### src/rtl/rpn_pkg.sv
// Shared encodings for the RPN sequencer: commands, ALU opcodes, FSM states.
// Latency: n/a (constants and pure functions only).
// Backpressure: n/a.
package rpn_pkg;

   localparam logic [1:0] CMD_PUSH  = 2'b00;
   localparam logic [1:0] CMD_OP    = 2'b01;
   localparam logic [1:0] CMD_DROP  = 2'b10;
   localparam logic [1:0] CMD_CLEAR = 2'b11;

   localparam logic [2:0] OP_ADD = 3'b000;
   localparam logic [2:0] OP_SUB = 3'b001;
   localparam logic [2:0] OP_AND = 3'b010;
   localparam logic [2:0] OP_OR  = 3'b011;
   localparam logic [2:0] OP_XOR = 3'b100;
   localparam logic [2:0] OP_NOT = 3'b101;

   typedef enum logic [1:0] {
      ST_IDLE = 2'd0,
      ST_EXEC = 2'd1,
      ST_WB   = 2'd2
   } state_t;

   // Unary ops consume only the top entry and rewrite it in place.
   function automatic logic is_unary(input logic [2:0] op);
      return op == OP_NOT;
   endfunction

   function automatic logic is_legal(input logic [2:0] op);
      case (op)
         OP_ADD, OP_SUB, OP_AND, OP_OR, OP_XOR, OP_NOT: return 1'b1;
         default:                                       return 1'b0;
      endcase
   endfunction

endpackage

### src/rtl/rpn_pilha.sv
// Operand stack storage: one write port, entry counter, combinational top/second reads.
// Latency: writes and count changes visible the cycle after the enable.
// Backpressure: none; the controller guarantees pointers stay within 0..DEPTH.
// Ports: core_clk/rst (sync, active-high), clr zeroes everything,
//        wr_en/wr_idx/wr_dat write one entry, cnt_inc/cnt_dec move the count,
//        count = valid entries, top_dat = entry[count-1], nxt_dat = entry[count-2] (0 if absent).
module rpn_pilha
   import rpn_pkg::*;
#(
   parameter int WIDTH = 8,
   parameter int DEPTH = 4,
   parameter int PTR_W = 3
) (
   input  logic             core_clk,
   input  logic             rst,
   input  logic             clr,
   input  logic             wr_en,
   input  logic [PTR_W-1:0] wr_idx,
   input  logic [WIDTH-1:0] wr_dat,
   input  logic             cnt_inc,
   input  logic             cnt_dec,
   output logic [PTR_W-1:0] count,
   output logic [WIDTH-1:0] top_dat,
   output logic [WIDTH-1:0] nxt_dat
);

   logic [WIDTH-1:0] mem [DEPTH];

   always_ff @(posedge core_clk) begin
      if (rst || clr) begin
         for (int i = 0; i < DEPTH; i++) mem[i] <= '0;
         count <= '0;
      end else begin
         // Index decode by compare keeps the pointer width independent of DEPTH.
         if (wr_en) begin
            for (int i = 0; i < DEPTH; i++) begin
               if (wr_idx == PTR_W'(i)) mem[i] <= wr_dat;
            end
         end
         if (cnt_inc && !cnt_dec)      count <= count + PTR_W'(1);
         else if (cnt_dec && !cnt_inc) count <= count - PTR_W'(1);
      end
   end

   always_comb begin
      top_dat = '0;
      nxt_dat = '0;
      for (int i = 0; i < DEPTH; i++) begin
         if (count == PTR_W'(i + 1)) top_dat = mem[i];
         if ((i + 2 <= DEPTH) && (count == PTR_W'(i + 2))) nxt_dat = mem[i];
      end
   end

endmodule

### src/rtl/rpn_controlador.sv
// RPN sequencer: owns the operand stack, feeds the ALU, writes results back, strobes the carry register.
// Latency: PUSH/DROP/CLEAR 1 cycle; OP 3 edges from accept to result on TOP (IDLE -> EXEC -> WB -> IDLE).
// Backpressure: READY low during EXEC and WB; IN_VALID in those cycles is dropped, not queued.
// Ports: CLOCK, RESET (sync, active-high); IN_VALID/IN_CMD/IN_DATA/IN_OPCODE command in, READY out;
//        ALU_A/ALU_B/ALU_OP to the ALU, ALU_RESULT back (ALU_COUT goes straight to the carry register);
//        CARRY_EN strobe, TOP/COUNT stack view, ERR_OVF/ERR_UNF/ERR_OPC error flags.
// Build option RPN_ERR_STICKY_EN: error flags hold until CLEAR/RESET instead of pulsing one cycle.
module rpn_controlador
   import rpn_pkg::*;
#(
   parameter int WIDTH = 8,
   parameter int DEPTH = 4,
   parameter int PTR_W = 3
) (
   input  logic             CLOCK,
   input  logic             RESET,
   input  logic             IN_VALID,
   input  logic [1:0]       IN_CMD,
   input  logic [WIDTH-1:0] IN_DATA,
   input  logic [2:0]       IN_OPCODE,
   output logic             READY,
   output logic [WIDTH-1:0] ALU_A,
   output logic [WIDTH-1:0] ALU_B,
   output logic [2:0]       ALU_OP,
   input  logic [WIDTH-1:0] ALU_RESULT,
   input  logic             ALU_COUT,
   output logic             CARRY_EN,
   output logic [WIDTH-1:0] TOP,
   output logic [PTR_W-1:0] COUNT,
   output logic             ERR_OVF,
   output logic             ERR_UNF,
   output logic             ERR_OPC
);

   state_t           state, state_nxt;

   logic             accept;
   logic             full, empty, enough, op_go;
   logic [PTR_W-1:0] need;

   logic             stk_clr, stk_wr_en, stk_inc, stk_dec;
   logic [PTR_W-1:0] stk_wr_idx;
   logic [WIDTH-1:0] stk_wr_dat;
   logic [WIDTH-1:0] stk_top, stk_nxt;

   logic             ovf_set, unf_set, opc_set, err_clr;

   // Carry-out bypasses this block entirely; it is wired to the carry register D input.
   logic             alu_cout_unused;
   assign alu_cout_unused = ALU_COUT;

   assign accept = IN_VALID && READY;
   assign full   = (COUNT == PTR_W'(DEPTH));
   assign empty  = (COUNT == '0);
   assign need   = is_unary(IN_OPCODE) ? PTR_W'(1) : PTR_W'(2);
   assign enough = (COUNT >= need);
   assign op_go  = accept && (IN_CMD == CMD_OP) && is_legal(IN_OPCODE) && enough;

   // ---- FSM: state register ----
   always_ff @(posedge CLOCK) begin
      if (RESET) state <= ST_IDLE;
      else       state <= state_nxt;
   end

   // ---- FSM: next state ----
   always_comb begin
      state_nxt = state;
      case (state)
         ST_IDLE: if (op_go) state_nxt = ST_EXEC;
         ST_EXEC: state_nxt = ST_WB;
         ST_WB:   state_nxt = ST_IDLE;
         default: state_nxt = ST_IDLE;
      endcase
   end

   // ---- FSM: outputs and stack control ----
   always_comb begin
      READY      = (state == ST_IDLE);
      CARRY_EN   = (state == ST_WB);
      stk_clr    = 1'b0;
      stk_wr_en  = 1'b0;
      stk_wr_idx = '0;
      stk_wr_dat = '0;
      stk_inc    = 1'b0;
      stk_dec    = 1'b0;
      case (state)
         ST_IDLE: begin
            if (accept) begin
               case (IN_CMD)
                  CMD_PUSH: begin
                     if (!full) begin
                        stk_wr_en  = 1'b1;
                        stk_wr_idx = COUNT;
                        stk_wr_dat = IN_DATA;
                        stk_inc    = 1'b1;
                     end
                  end
                  CMD_DROP:  stk_dec = !empty;
                  CMD_CLEAR: stk_clr = 1'b1;
                  default:   ;
               endcase
            end
         end
         ST_WB: begin
            // Binary ops collapse two entries into one at the old second slot.
            stk_wr_en  = 1'b1;
            stk_wr_dat = ALU_RESULT;
            if (is_unary(ALU_OP)) begin
               stk_wr_idx = COUNT - PTR_W'(1);
            end else begin
               stk_wr_idx = COUNT - PTR_W'(2);
               stk_dec    = 1'b1;
            end
         end
         default: ;
      endcase
   end

   // ALU operands are captured at accept and held through EXEC and WB.
   always_ff @(posedge CLOCK) begin
      if (RESET) begin
         ALU_A  <= '0;
         ALU_B  <= '0;
         ALU_OP <= '0;
      end else if (op_go) begin
         ALU_OP <= IN_OPCODE;
         ALU_B  <= stk_top;
         ALU_A  <= is_unary(IN_OPCODE) ? '0 : stk_nxt;
      end
   end

   // ---- error flags ----
   always_comb begin
      ovf_set = accept && (IN_CMD == CMD_PUSH) && full;
      // Illegal opcode wins over underflow, so underflow only counts for legal ops.
      opc_set = accept && (IN_CMD == CMD_OP) && !is_legal(IN_OPCODE);
      unf_set = accept && (((IN_CMD == CMD_DROP) && empty) ||
                           ((IN_CMD == CMD_OP) && is_legal(IN_OPCODE) && !enough));
      err_clr = accept && (IN_CMD == CMD_CLEAR);
   end

   always_ff @(posedge CLOCK) begin
      if (RESET) begin
         ERR_OVF <= 1'b0;
         ERR_UNF <= 1'b0;
         ERR_OPC <= 1'b0;
      end else begin
`ifdef RPN_ERR_STICKY_EN
         if (err_clr) begin
            ERR_OVF <= 1'b0;
            ERR_UNF <= 1'b0;
            ERR_OPC <= 1'b0;
         end else begin
            ERR_OVF <= ERR_OVF | ovf_set;
            ERR_UNF <= ERR_UNF | unf_set;
            ERR_OPC <= ERR_OPC | opc_set;
         end
`else
         // Pulse mode: a flag is high only in the cycle after its command; CLEAR sets none.
         ERR_OVF <= ovf_set && !err_clr;
         ERR_UNF <= unf_set && !err_clr;
         ERR_OPC <= opc_set && !err_clr;
`endif
      end
   end

   rpn_pilha #(
      .WIDTH (WIDTH),
      .DEPTH (DEPTH),
      .PTR_W (PTR_W)
   ) u_pilha (
      .core_clk (CLOCK),
      .rst      (RESET),
      .clr      (stk_clr),
      .wr_en    (stk_wr_en),
      .wr_idx   (stk_wr_idx),
      .wr_dat   (stk_wr_dat),
      .cnt_inc  (stk_inc),
      .cnt_dec  (stk_dec),
      .count    (COUNT),
      .top_dat  (stk_top),
      .nxt_dat  (stk_nxt)
   );

   assign TOP = stk_top;

endmodule

### config.mk
export PLATFORM = ihp-sg13g2
export DESIGN_NAME = rpn_controlador
export DESIGN_NICKNAME = d
export VERILOG_FILES = /design/src/rtl/rpn_pkg.sv /design/src/rtl/rpn_pilha.sv /design/src/rtl/rpn_controlador.sv
export SDC_FILE = /design/constraint.sdc
export NUM_CORES = 1
export LEC_CHECK = 0
export BUFFER_PORTS_ARGS = -buffer_cell sg13g2_buf_2
export CAP_MARGIN = 10
export CORE_ASPECT_RATIO = 0.8
export CORE_MARGIN = 22
export CORE_UTILIZATION = 30
export DETAILED_ROUTE_END_ITERATION = 7
export MAX_ROUTING_LAYER = Metal4
export PLACE_DENSITY = 0.47
export SLEW_MARGIN = 20
export SYNTH_ARGS = -nofsm -noshare
export SYNTH_HDL_FRONTEND = slang
export SYNTH_HIERARCHICAL = 1
export SYNTH_SLANG_ARGS = --single-unit
### constraint.sdc
create_clock -name CLOCK -period 3.95 [get_ports CLOCK]
set_input_delay 0.5925 -clock CLOCK [delete_from_list [all_inputs] [get_ports CLOCK]]
set_output_delay 0.5925 -clock CLOCK [all_outputs]
set_load 0.01 [all_outputs]
==> impl_metrics.tcl, run 1 <==
set metrics [dict create \
    status "finished, violations left" \
    violations "max-fanout violations" \
    cts_buffers 17 \
    worst_slack_ps 1600 \
    worst_pin_slew_ps 946 \
    grt.metal3_usage 0.0976 \
    fin_area_um2 7920 \
    p_leak_nw 848 \
    grt_usage 0.0741 \
    cts_hold_buf 0 \
    yosysMostFrequentCell "dfrbpq_1" \
    routed_wl_um 13700 \
    firstDrtPassIters 4 \
    clock_latency_ps 290 \
    power_density_nw_per_um2 217 \
    antennaDiodeCount 0 \
    hold_path.class "register to register" \
    ys_top_cells_by_area "dfrbpq_1 46%, mux2_1 16%, and2_1 7.8%" \
    tap_cells 0 \
    wl_metal2_um 6510 \
    num_rows 34 \
    clock.fmax_mhz 425 \
    synth.distinct_cells 31 \
    cp.required_ps 4120 \
    endpoint_kind "register" \
    clockRootBuffer "buf_8" \
    gp_congestion 0.614 \
    finClkSkew_ps 6.36 \
    ir_drop_mv 3.54 \
    slew_violations 0 \
    grt_pass1_wl_um 21000 \
    die_h_um 174 \
    route.metal3.wl_um 7030 \
    busiest_layer "Metal2" \
    syn-cell-area_um2 6300 \
    synth_area_per_cell_um2 17.5 \
    cts.clk_slew.worst_paths_ps 30 \
    worstSetupStartpointType "primary input" \
    synth-seq-area-share 0.459 \
    crit_chain "buf_2 > nor2b_1 > and3_1 > and2_1 > or2_1 > nor2b_2 > nand4_1 > mux2_1" \
    synth_top_area_cell "dfrbpq_1" \
    pre_cts_ws_ps 1330 \
    syn_inst 359 \
    stdcell_count 497 \
    port_buffers 58 \
    cp_slowest_cell "nand4_1" \
    place_area_um2 7150 \
    die_area_um2 35800 \
    max-clock-path-buffers 2 \
    synth_top_area_frac 0.459 \
    area_growth_pct 25.7 \
    cts.htree.levels 4 \
    synthTopCellsByCount "59 x dfrbpq_1, 57 x mux2_1, 54 x and2_1, 41 x nor2b_1, 20 x o21ai_1" \
    period_minus_slack_ps 2350 \
    drive_above_1_share 0.169 \
    post_drt_wl_per_cell_um 27.6 \
    drc 0 \
    max_stage_delay_ps 790 \
    worstSetupPathType "primary input to register" \
    cts_tree "done" \
    place_inst 475 \
    vias 2745 \
    grt_max_degree 17 \
    grt_pass1_vias 3057 \
    grt_antenna_before_repair 0 \
    finalSetupTns_ps 0 \
    ant_nets 0 \
    fp.coreArea_um2 20800 \
    ys_warn_count 4 \
    initial_core_util 0.303 \
    dp_hpwl_um 10400 \
    wl_metal4_um 156 \
    cts_setup_buffers 0 \
    overflow 0 \
    cp.arrival_ps 2520 \
    synth-seq-cells 59 \
    final_core_util 0.381 \
    finalSetupViolCount 0 \
    die_width_um 206 \
    fin_nets 519 \
    drv_fanout 1 \
    cp_top_family "simple AND/OR/NAND/NOR gates" \
    rsz0062_at_grt "false" \
    relSlewSlack 0.623 \
    hold_viol_final 0 \
    drtIter0Drc 120 \
    via_per_inst 5.52 \
    synth-main-ff-cell "dfrbpq_1" \
    critPathMaxFanout 8 \
    cts_sinks 59 \
    timing.max_cap.violations 0 \
    fin_crit_sh 0.595 \
    metal4_usage 0 \
    io_pins 60 \
    cts-resized-gates 0 \
    cp_num_buf_inv 1 \
    grt.metal2_usage 0.118 \
]
[cell families (layout without fill, tap and decap cells)]
family          after synthesis  in the layout  share of synthesized area
other cells                   2             59                    0.00230
simple gates                148            148                      0.219
buf+inv                      33            114                     0.0510
compound gates               55             55                     0.0901
flops                        59             59                      0.459
mux                          60             60                      0.174
xor+xnor                      2              2                    0.00461
[placed cells by master (no fill, tap or decap), types with 2 or more instances in the layout]
cell and count:
buf_1 23, nor2_2 3, nand2b_1 2, nor2_1 4
and4_1 3, tiehi 59, nand4_1 4, a22oi_1 10
inv_1 16, a21o_1 11, nand3_1 8, a221oi_1 2
o21ai_1 20, nor3_1 8, nor2b_1 41, and2_1 54
nand3b_1 3, and3_1 4, nor2b_2 2, dfrbpq_1 59
mux2_1 57, xnor2_1 2, buf_2 58, mux2_2 3
buf_16 16, a21oi_1 12, nand2_1 10
[final timing paths]
| path | startpoint | endpoint | slack [ps] | cells after the start |
|---|---|---|---|---|
| max | IN_VALID | u_pilha/mem[1][7] | 1600 | 8 |
| min | state[1] | state[1] | 280 | 1 |
| max reg2reg | state[1] | u_pilha/mem[1][7] | 1760 | 7 |
| min reg2reg | state[1] | state[1] | 280 | 1 |
[sequential cells by signal, indices dropped and copies added, names as in the netlist]
name           flops
u_pilha/count      3
u_pilha/mem       32
ALU_A              8
ERR_OPC            1
state              2
ERR_OVF            1
ALU_B              8
ERR_UNF            1
ALU_OP             3
[area by class of cell]
class / count / area [um2]
fill: 1320 / 12900
multi-input combinational: 265 / 3070
sequential: 59 / 2890
clock buffer: 17 / 749
timing repair buffer: 81 / 693
tie: 59 / 428
inverter: 11 / 59.9
clock inverter: 5 / 27.2
[worst register-to-register path: cells and delay by family, from the launching register on]
family / cells / stage delay [ps]
mux: 1 / 280
flops: 1 / 190
simple gates: 6 / 1590
[per-layer routing]
metal	up-vias	part of all wire
Metal3	28	0.51
Metal4	0	0.011
Metal5	-	0
Metal2	1226	0.48
Metal1	1491	-
[power breakdown]
part | total, W | internal, W | switching, W
sequential | 0.000814 | 0.000813 | 0.00000127
combinational | 0.0000614 | 0.0000221 | 0.0000392
clock | 0.000843 | 0.000608 | 0.000233
[metrics by stage]
stage | hold slack [ps] | total power, W
after global placement | 274 | 0.000882
after detailed placement | 279 | 0.000882
after floorplan | 261 | 0.000861
final | 284 | 0.00172
after global routing | 306 | 0.00177
after CTS | 283 | 0.00173
No activity file was read; power rests on OpenSTA's default activity.
==> run 2: changes to the inputs <==
ABC_AREA = 1   (was unset)
PLACE_DENSITY = 0.48   (was 0.47)
clock period = 2.11 ns   (was 3.95 ns; I/O delays follow)
==> impl_metrics.tcl, run 2 <==
set metrics [dict create \
    grt_antenna_before_repair 0 \
    power_density_nw_per_um2 397 \
    final_common_cell "nand2_1" \
    synth.distinct_cells 24 \
    cp_slowest_cell "nor3_2" \
    cts_buffers 17 \
    largest_reg_flops 32 \
    hold_path.class "primary input to register" \
    ant_nets 0 \
    post_drt_wl_per_cell_um 22.8 \
    cp_top_family "buffers and inverters" \
    finalSetupViolCount 0 \
    reg2reg_slack_ps 400 \
    cts_sinks 59 \
    p_clk_frac 0.491 \
    ir_drop_mv 22.2 \
    syn-cell-area_um2 6250 \
    grt_pass1_wl_um 22600 \
    timing.max_cap.violations 0 \
    rsz0062_at_grt "false" \
    cp_num_buf_inv 3 \
    area_growth_pct 28.6 \
    finalSetupTns_ps 0 \
    layout_common_cells "122 x nand2_1, 69 x nand3_1, 59 x dfrbpq_1, 59 x tiehi, 59 x buf_2" \
    p_int_w 0.00269 \
    vias 3329 \
    holdWs_ps 163 \
    initial_core_util 0.311 \
    fp.coreArea_um2 20100 \
    tap_cells 0 \
    violations "max-fanout violations" \
    drtIter0Drc 153 \
    clockRootBuffer "buf_8" \
    synth_top_area_cell "dfrbpq_1" \
    cts_hold_buf 0 \
    cts_tree "done" \
    gp_congestion 0.646 \
    routed_wl_um 14100 \
    crit_path_frequent_cell "buf_1" \
    synth-seq-cells 59 \
    overflow 0 \
    cts.htree.levels 4 \
    endpoint_kind "primary output" \
    worst_pin_slew_ps 354 \
    synthTopCellsByCount "122 x nand2_1, 69 x nand3_1, 59 x dfrbpq_1, 51 x nor2_1, 37 x inv_1" \
    combPwrFrac 0.031 \
    hold_viol_final 0 \
    clock_latency_ps 300 \
    synth-main-ff-cell "dfrbpq_1" \
    grt_usage 0.0780 \
    io_pins 60 \
    p_leak_nw 779 \
    cp.required_ps 1790 \
    seqPwrFrac 0.478 \
    num_rows 33 \
    finClkSkew_ps 7.72 \
    port_buffers 58 \
    crit_chain "buf_1 > nor3_2 > buf_1 > a22oi_1 > nand2_1 > buf_2" \
    cp.arrival_ps 1480 \
    synth_area_per_cell_um2 13.7 \
    die_width_um 205 \
    synth-seq-area-share 0.463 \
    cts_setup_buffers 0 \
    worstSetupStartpointType "register" \
    relSlewSlack 0.859 \
    drv_fanout 1 \
    ys_warn_count 4 \
    via_per_inst 5.38 \
    fin_nets 641 \
    regMostFlops "u_pilha/mem" \
    cts-resized-gates 0 \
    drive_above_1_share 0.145 \
    status "finished, violations left" \
    die_h_um 173 \
    cts.clk_slew.worst_paths_ps 30 \
    largestRegisters "u_pilha/mem x32, ALU_A x8, ALU_B x8" \
    period_minus_slack_ps 1800 \
    p_switching_w 0.000497 \
    max-clock-path-buffers 2 \
    dp_hpwl_um 11500 \
    critPathMaxFanout 8 \
    slew_violations 0 \
    max_stage_delay_ps 280 \
    sw_frac_of_total 0.156 \
    firstDrtPassIters 4 \
    syn_inst 457 \
    drc 0 \
    die_area_um2 35500 \
    grt_max_degree 17 \
    antennaDiodeCount 0 \
    clock.fmax_mhz 557 \
    synth_top_area_frac 0.463 \
    fin_crit_sh 0.851 \
    yosysMostFrequentCell "nand2_1" \
    ys_top_cells_by_area "dfrbpq_1 46%, nand2_1 14%, nand3_1 10%" \
    worstSetupPathType "register to primary output" \
    grt_pass1_vias 3582 \
]
[run 2: per-stage QoR]
| stage | area [um2] | setup WS, ps | std cells | power [W] | utilization |
|---|---|---|---|---|---|
| global route | 8030 | 159 | 619 | 0.00329 | 0.400 |
| detailed placement | 7250 | 365 | 597 | 0.00164 | 0.362 |
| global placement | 7250 | 373 | 597 | 0.00163 | 0.362 |
| finish | 8030 | 314 | 619 | 0.00319 | 0.400 |
| CTS | 8030 | 286 | 619 | 0.00322 | 0.400 |
| floorplan | 6660 | 547 | 514 | 0.00160 | - |
[run 2: power by group through the flow]
stage / Combinational, W / Clock [W] / Sequential [W]
after floorplan: 0.0000613 / 0 / 0.00154
after global placement: 0.0000977 / 0 / 0.00154
after detailed placement: 0.0000982 / 0 / 0.00154
after CTS: 0.0000986 / 0.00160 / 0.00152
after global routing: 0.000114 / 0.00165 / 0.00152
final: 0.0000996 / 0.00157 / 0.00152
[run 2: cell type report]
| type | instances | area [um2] |
|---|---|---|
| Clock buffer | 17 | 749 |
| Timing Repair Buffer | 111 | 913 |
| Multi-Input combinational cell | 328 | 2800 |
| Inverter | 40 | 227 |
| Fill cell | 1319 | 12000 |
| Tie cell | 59 | 428 |
| Sequential cell | 59 | 2890 |
| Clock inverter | 5 | 27.2 |
[run 2: routing by layer]
layer   GRT usage  wire, um  vias up
Metal1          -         -     1830
Metal2      0.130      6910     1459
Metal3     0.0988      6900       40
Metal4          0       328        0
Metal5          -         0        -
[run 2: cells by family (layout without fill, tap and decap cells)]
group / Yosys count / count (layout) / share of synthesized area
other: 2 / 59 / 0.00232
and+or+nand+nor: 297 / 297 / 0.399
AOI/OAI and AO/OA: 31 / 31 / 0.0487
DFF: 59 / 59 / 0.463
buffers and inverters: 68 / 173 / 0.0874
[run 2: path summary, 6_finish.rpt]
kind,cells after the start,to,startpoint
max,6,TOP[4],u_pilha/count[0]
min,2,ERR_OVF,IN_CMD[0]
max reg2reg,11,u_pilha/mem[2][4],ALU_OP[2]
min reg2reg,2,u_pilha/mem[3][1],u_pilha/mem[3][1]
==> run 3: changes to the inputs <==
ABC_AREA = 0   (was 1)
CAP_MARGIN = 20   (was 10)
REMOVE_ABC_BUFFERS = 1   (was unset)
==> impl_metrics.tcl, run 3 (synthesized netlist as in run 1, its figures left out) <==
set metrics [dict create \
    reg2reg_slack_ps 510 \
    worst_slack_ps 261 \
    drive_above_1_share 0.172 \
    vias 2743 \
    crit_path_frequent_cell "buf_1" \
    power_density_nw_per_um2 400 \
    cts.clk_slew.worst_paths_ps 30 \
    ir_drop_mv 8.29 \
    largestRegisters "u_pilha/mem x32, ALU_A x8, ALU_B x8" \
    firstDrtPassIters 4 \
    clockRootBuffer "buf_8" \
    cts_sinks 59 \
    cts-resized-gates 0 \
    via_per_inst 5.41 \
    cts_tree "done" \
    drc 0 \
    final_common_cell "buf_2" \
    area_growth_pct 27.0 \
    fin_crit_sh 0.876 \
    regMostFlops "u_pilha/mem" \
    cts_setup_buffers 0 \
    cts_hold_buf 0 \
    grt_max_degree 17 \
    clock.fmax_mhz 541 \
    initial_core_util 0.303 \
    n_fill_cell 1334 \
    holdWs_ps 203 \
    status "finished, violations left" \
    worst_pin_slew_ps 434 \
    routed_wl_um 13200 \
    violations "max-fanout violations" \
    worstSetupPathType "register to primary output" \
    fin_nets 529 \
    grt_antenna_before_repair 0 \
    slew_violations 0 \
    finalSetupTns_ps 0 \
    cp.required_ps 1790 \
    drtIter0Drc 76 \
    die_area_um2 35800 \
    antennaDiodeCount 0 \
    ant_nets 0 \
    pre_cts_ws_ps 347 \
    seqPwrFrac 0.477 \
    final_core_util 0.385 \
    tap_cells 0 \
    fp.coreArea_um2 20800 \
    finClkSkew_ps 21.1 \
    cts_buffers 17 \
    die_h_um 174 \
    layout_common_cells "61 x buf_2, 59 x dfrbpq_1, 59 x tiehi, 57 x mux2_1, 54 x and2_1" \
    port_buffers 58 \
    hold_path.class "primary input to register" \
    overflow 0 \
    grt_pass1_vias 2946 \
    clock_latency_ps 300 \
    cts.htree.levels 4 \
    p_switching_w 0.000495 \
    multi_input_area_um2 3070 \
    p_clk_frac 0.487 \
    drv_fanout 1 \
    cp_slowest_cell "dfrbpq_1" \
    num_rows 34 \
    worstSetupStartpointType "register" \
    rsz0062_at_grt "false" \
    critPathMaxFanout 7 \
    io_pins 60 \
    die_width_um 206 \
    dp_hpwl_um 10300 \
    p_leak_nw 841 \
    grt_pass1_wl_um 20200 \
    sw_frac_of_total 0.155 \
    grt_usage 0.0716 \
    gp_congestion 0.598 \
    cp.arrival_ps 1530 \
    finalSetupViolCount 0 \
    max_stage_delay_ps 270 \
    timing.max_cap.violations 0 \
    crit_chain "buf_1 > buf_1 > nor2b_1 > a22oi_1 > o21ai_1 > buf_2" \
    max-clock-path-buffers 2 \
    ff_latch_area_um2 2890 \
    post_drt_wl_per_cell_um 26.0 \
    hold_viol_final 0 \
    largest_reg_flops 32 \
    endpoint_kind "primary output" \
    combPwrFrac 0.036 \
    p_int_w 0.00270 \
    period_minus_slack_ps 1850 \
    relSlewSlack 0.827 \
]
-- run 3: cell count changes in the layout (fill, tap and decap cells not counted), moves of 8 or more --
cell     before  now
nand3_1      69    8
nor2_1       51    4
and2_1        0   54
inv_1        42   16
a21o_1        0   11
nand4_1      34    4
o21ai_1      12   20
nand2_1     122   10
buf_1        52   30
nor2b_1       5   41
mux2_1        0   57
-- run 3: per-stage QoR --
step,instances,cell area [um2],total power [W]
after global placement,485,7220,0.00165
final,507,8000,0.00320
after CTS,507,8000,0.00323
after global routing,507,8000,0.00331
after detailed placement,485,7220,0.00165
after floorplan,394,6450,0.00160
-- run 3: layer usage --
layer / vias to the layer above / GRT usage / wire [um]
Metal5: - / - / 0
Metal4: 0 / 0 / 123
Metal3: 28 / 0.0898 / 6300
Metal2: 1204 / 0.120 / 6760
Metal1: 1511 / - / -
-- run 3: final cells by class --
class,count,share of cell area
Multi-Input combinational cell,265,0.384
Sequential cell,59,0.361
Timing Repair Buffer,91,0.0964
Clock buffer,17,0.0937
Tie cell,59,0.0535
Inverter,11,0.00748
Clock inverter,5,0.00340
-- run 3: critical path, delay by kind of cell, from the launching register on --
family	cells	cell delay, ps
buffers and inverters	3	460
AOI/OAI and AO/OA	2	310
DFF	1	270
and+or+nand+nor	1	180
-- run 3: power groups by stage --
stage | clock (W) | sequential [W] | combinational, W
2_1_floorplan | 0 | 0.00154 | 0.0000555
3_3_place_gp | 0 | 0.00154 | 0.000114
3_5_place_dp | 0 | 0.00154 | 0.000114
4_1_cts | 0.00159 | 0.00152 | 0.000115
5_1_grt | 0.00166 | 0.00152 | 0.000129
6_report | 0.00156 | 0.00152 | 0.000115
-- run 3: final timing paths --
| check | cells after the start | to | startpoint |
|---|---|---|---|
| worst max-delay path | 6 | TOP[0] | u_pilha/count[2] |
| worst min-delay path | 2 | ERR_OPC | IN_OPCODE[2] |
| worst max register to register | 8 | u_pilha/mem[3][6] | ALU_OP[0] |
| worst min register to register | 1 | state[1] | state[1] |
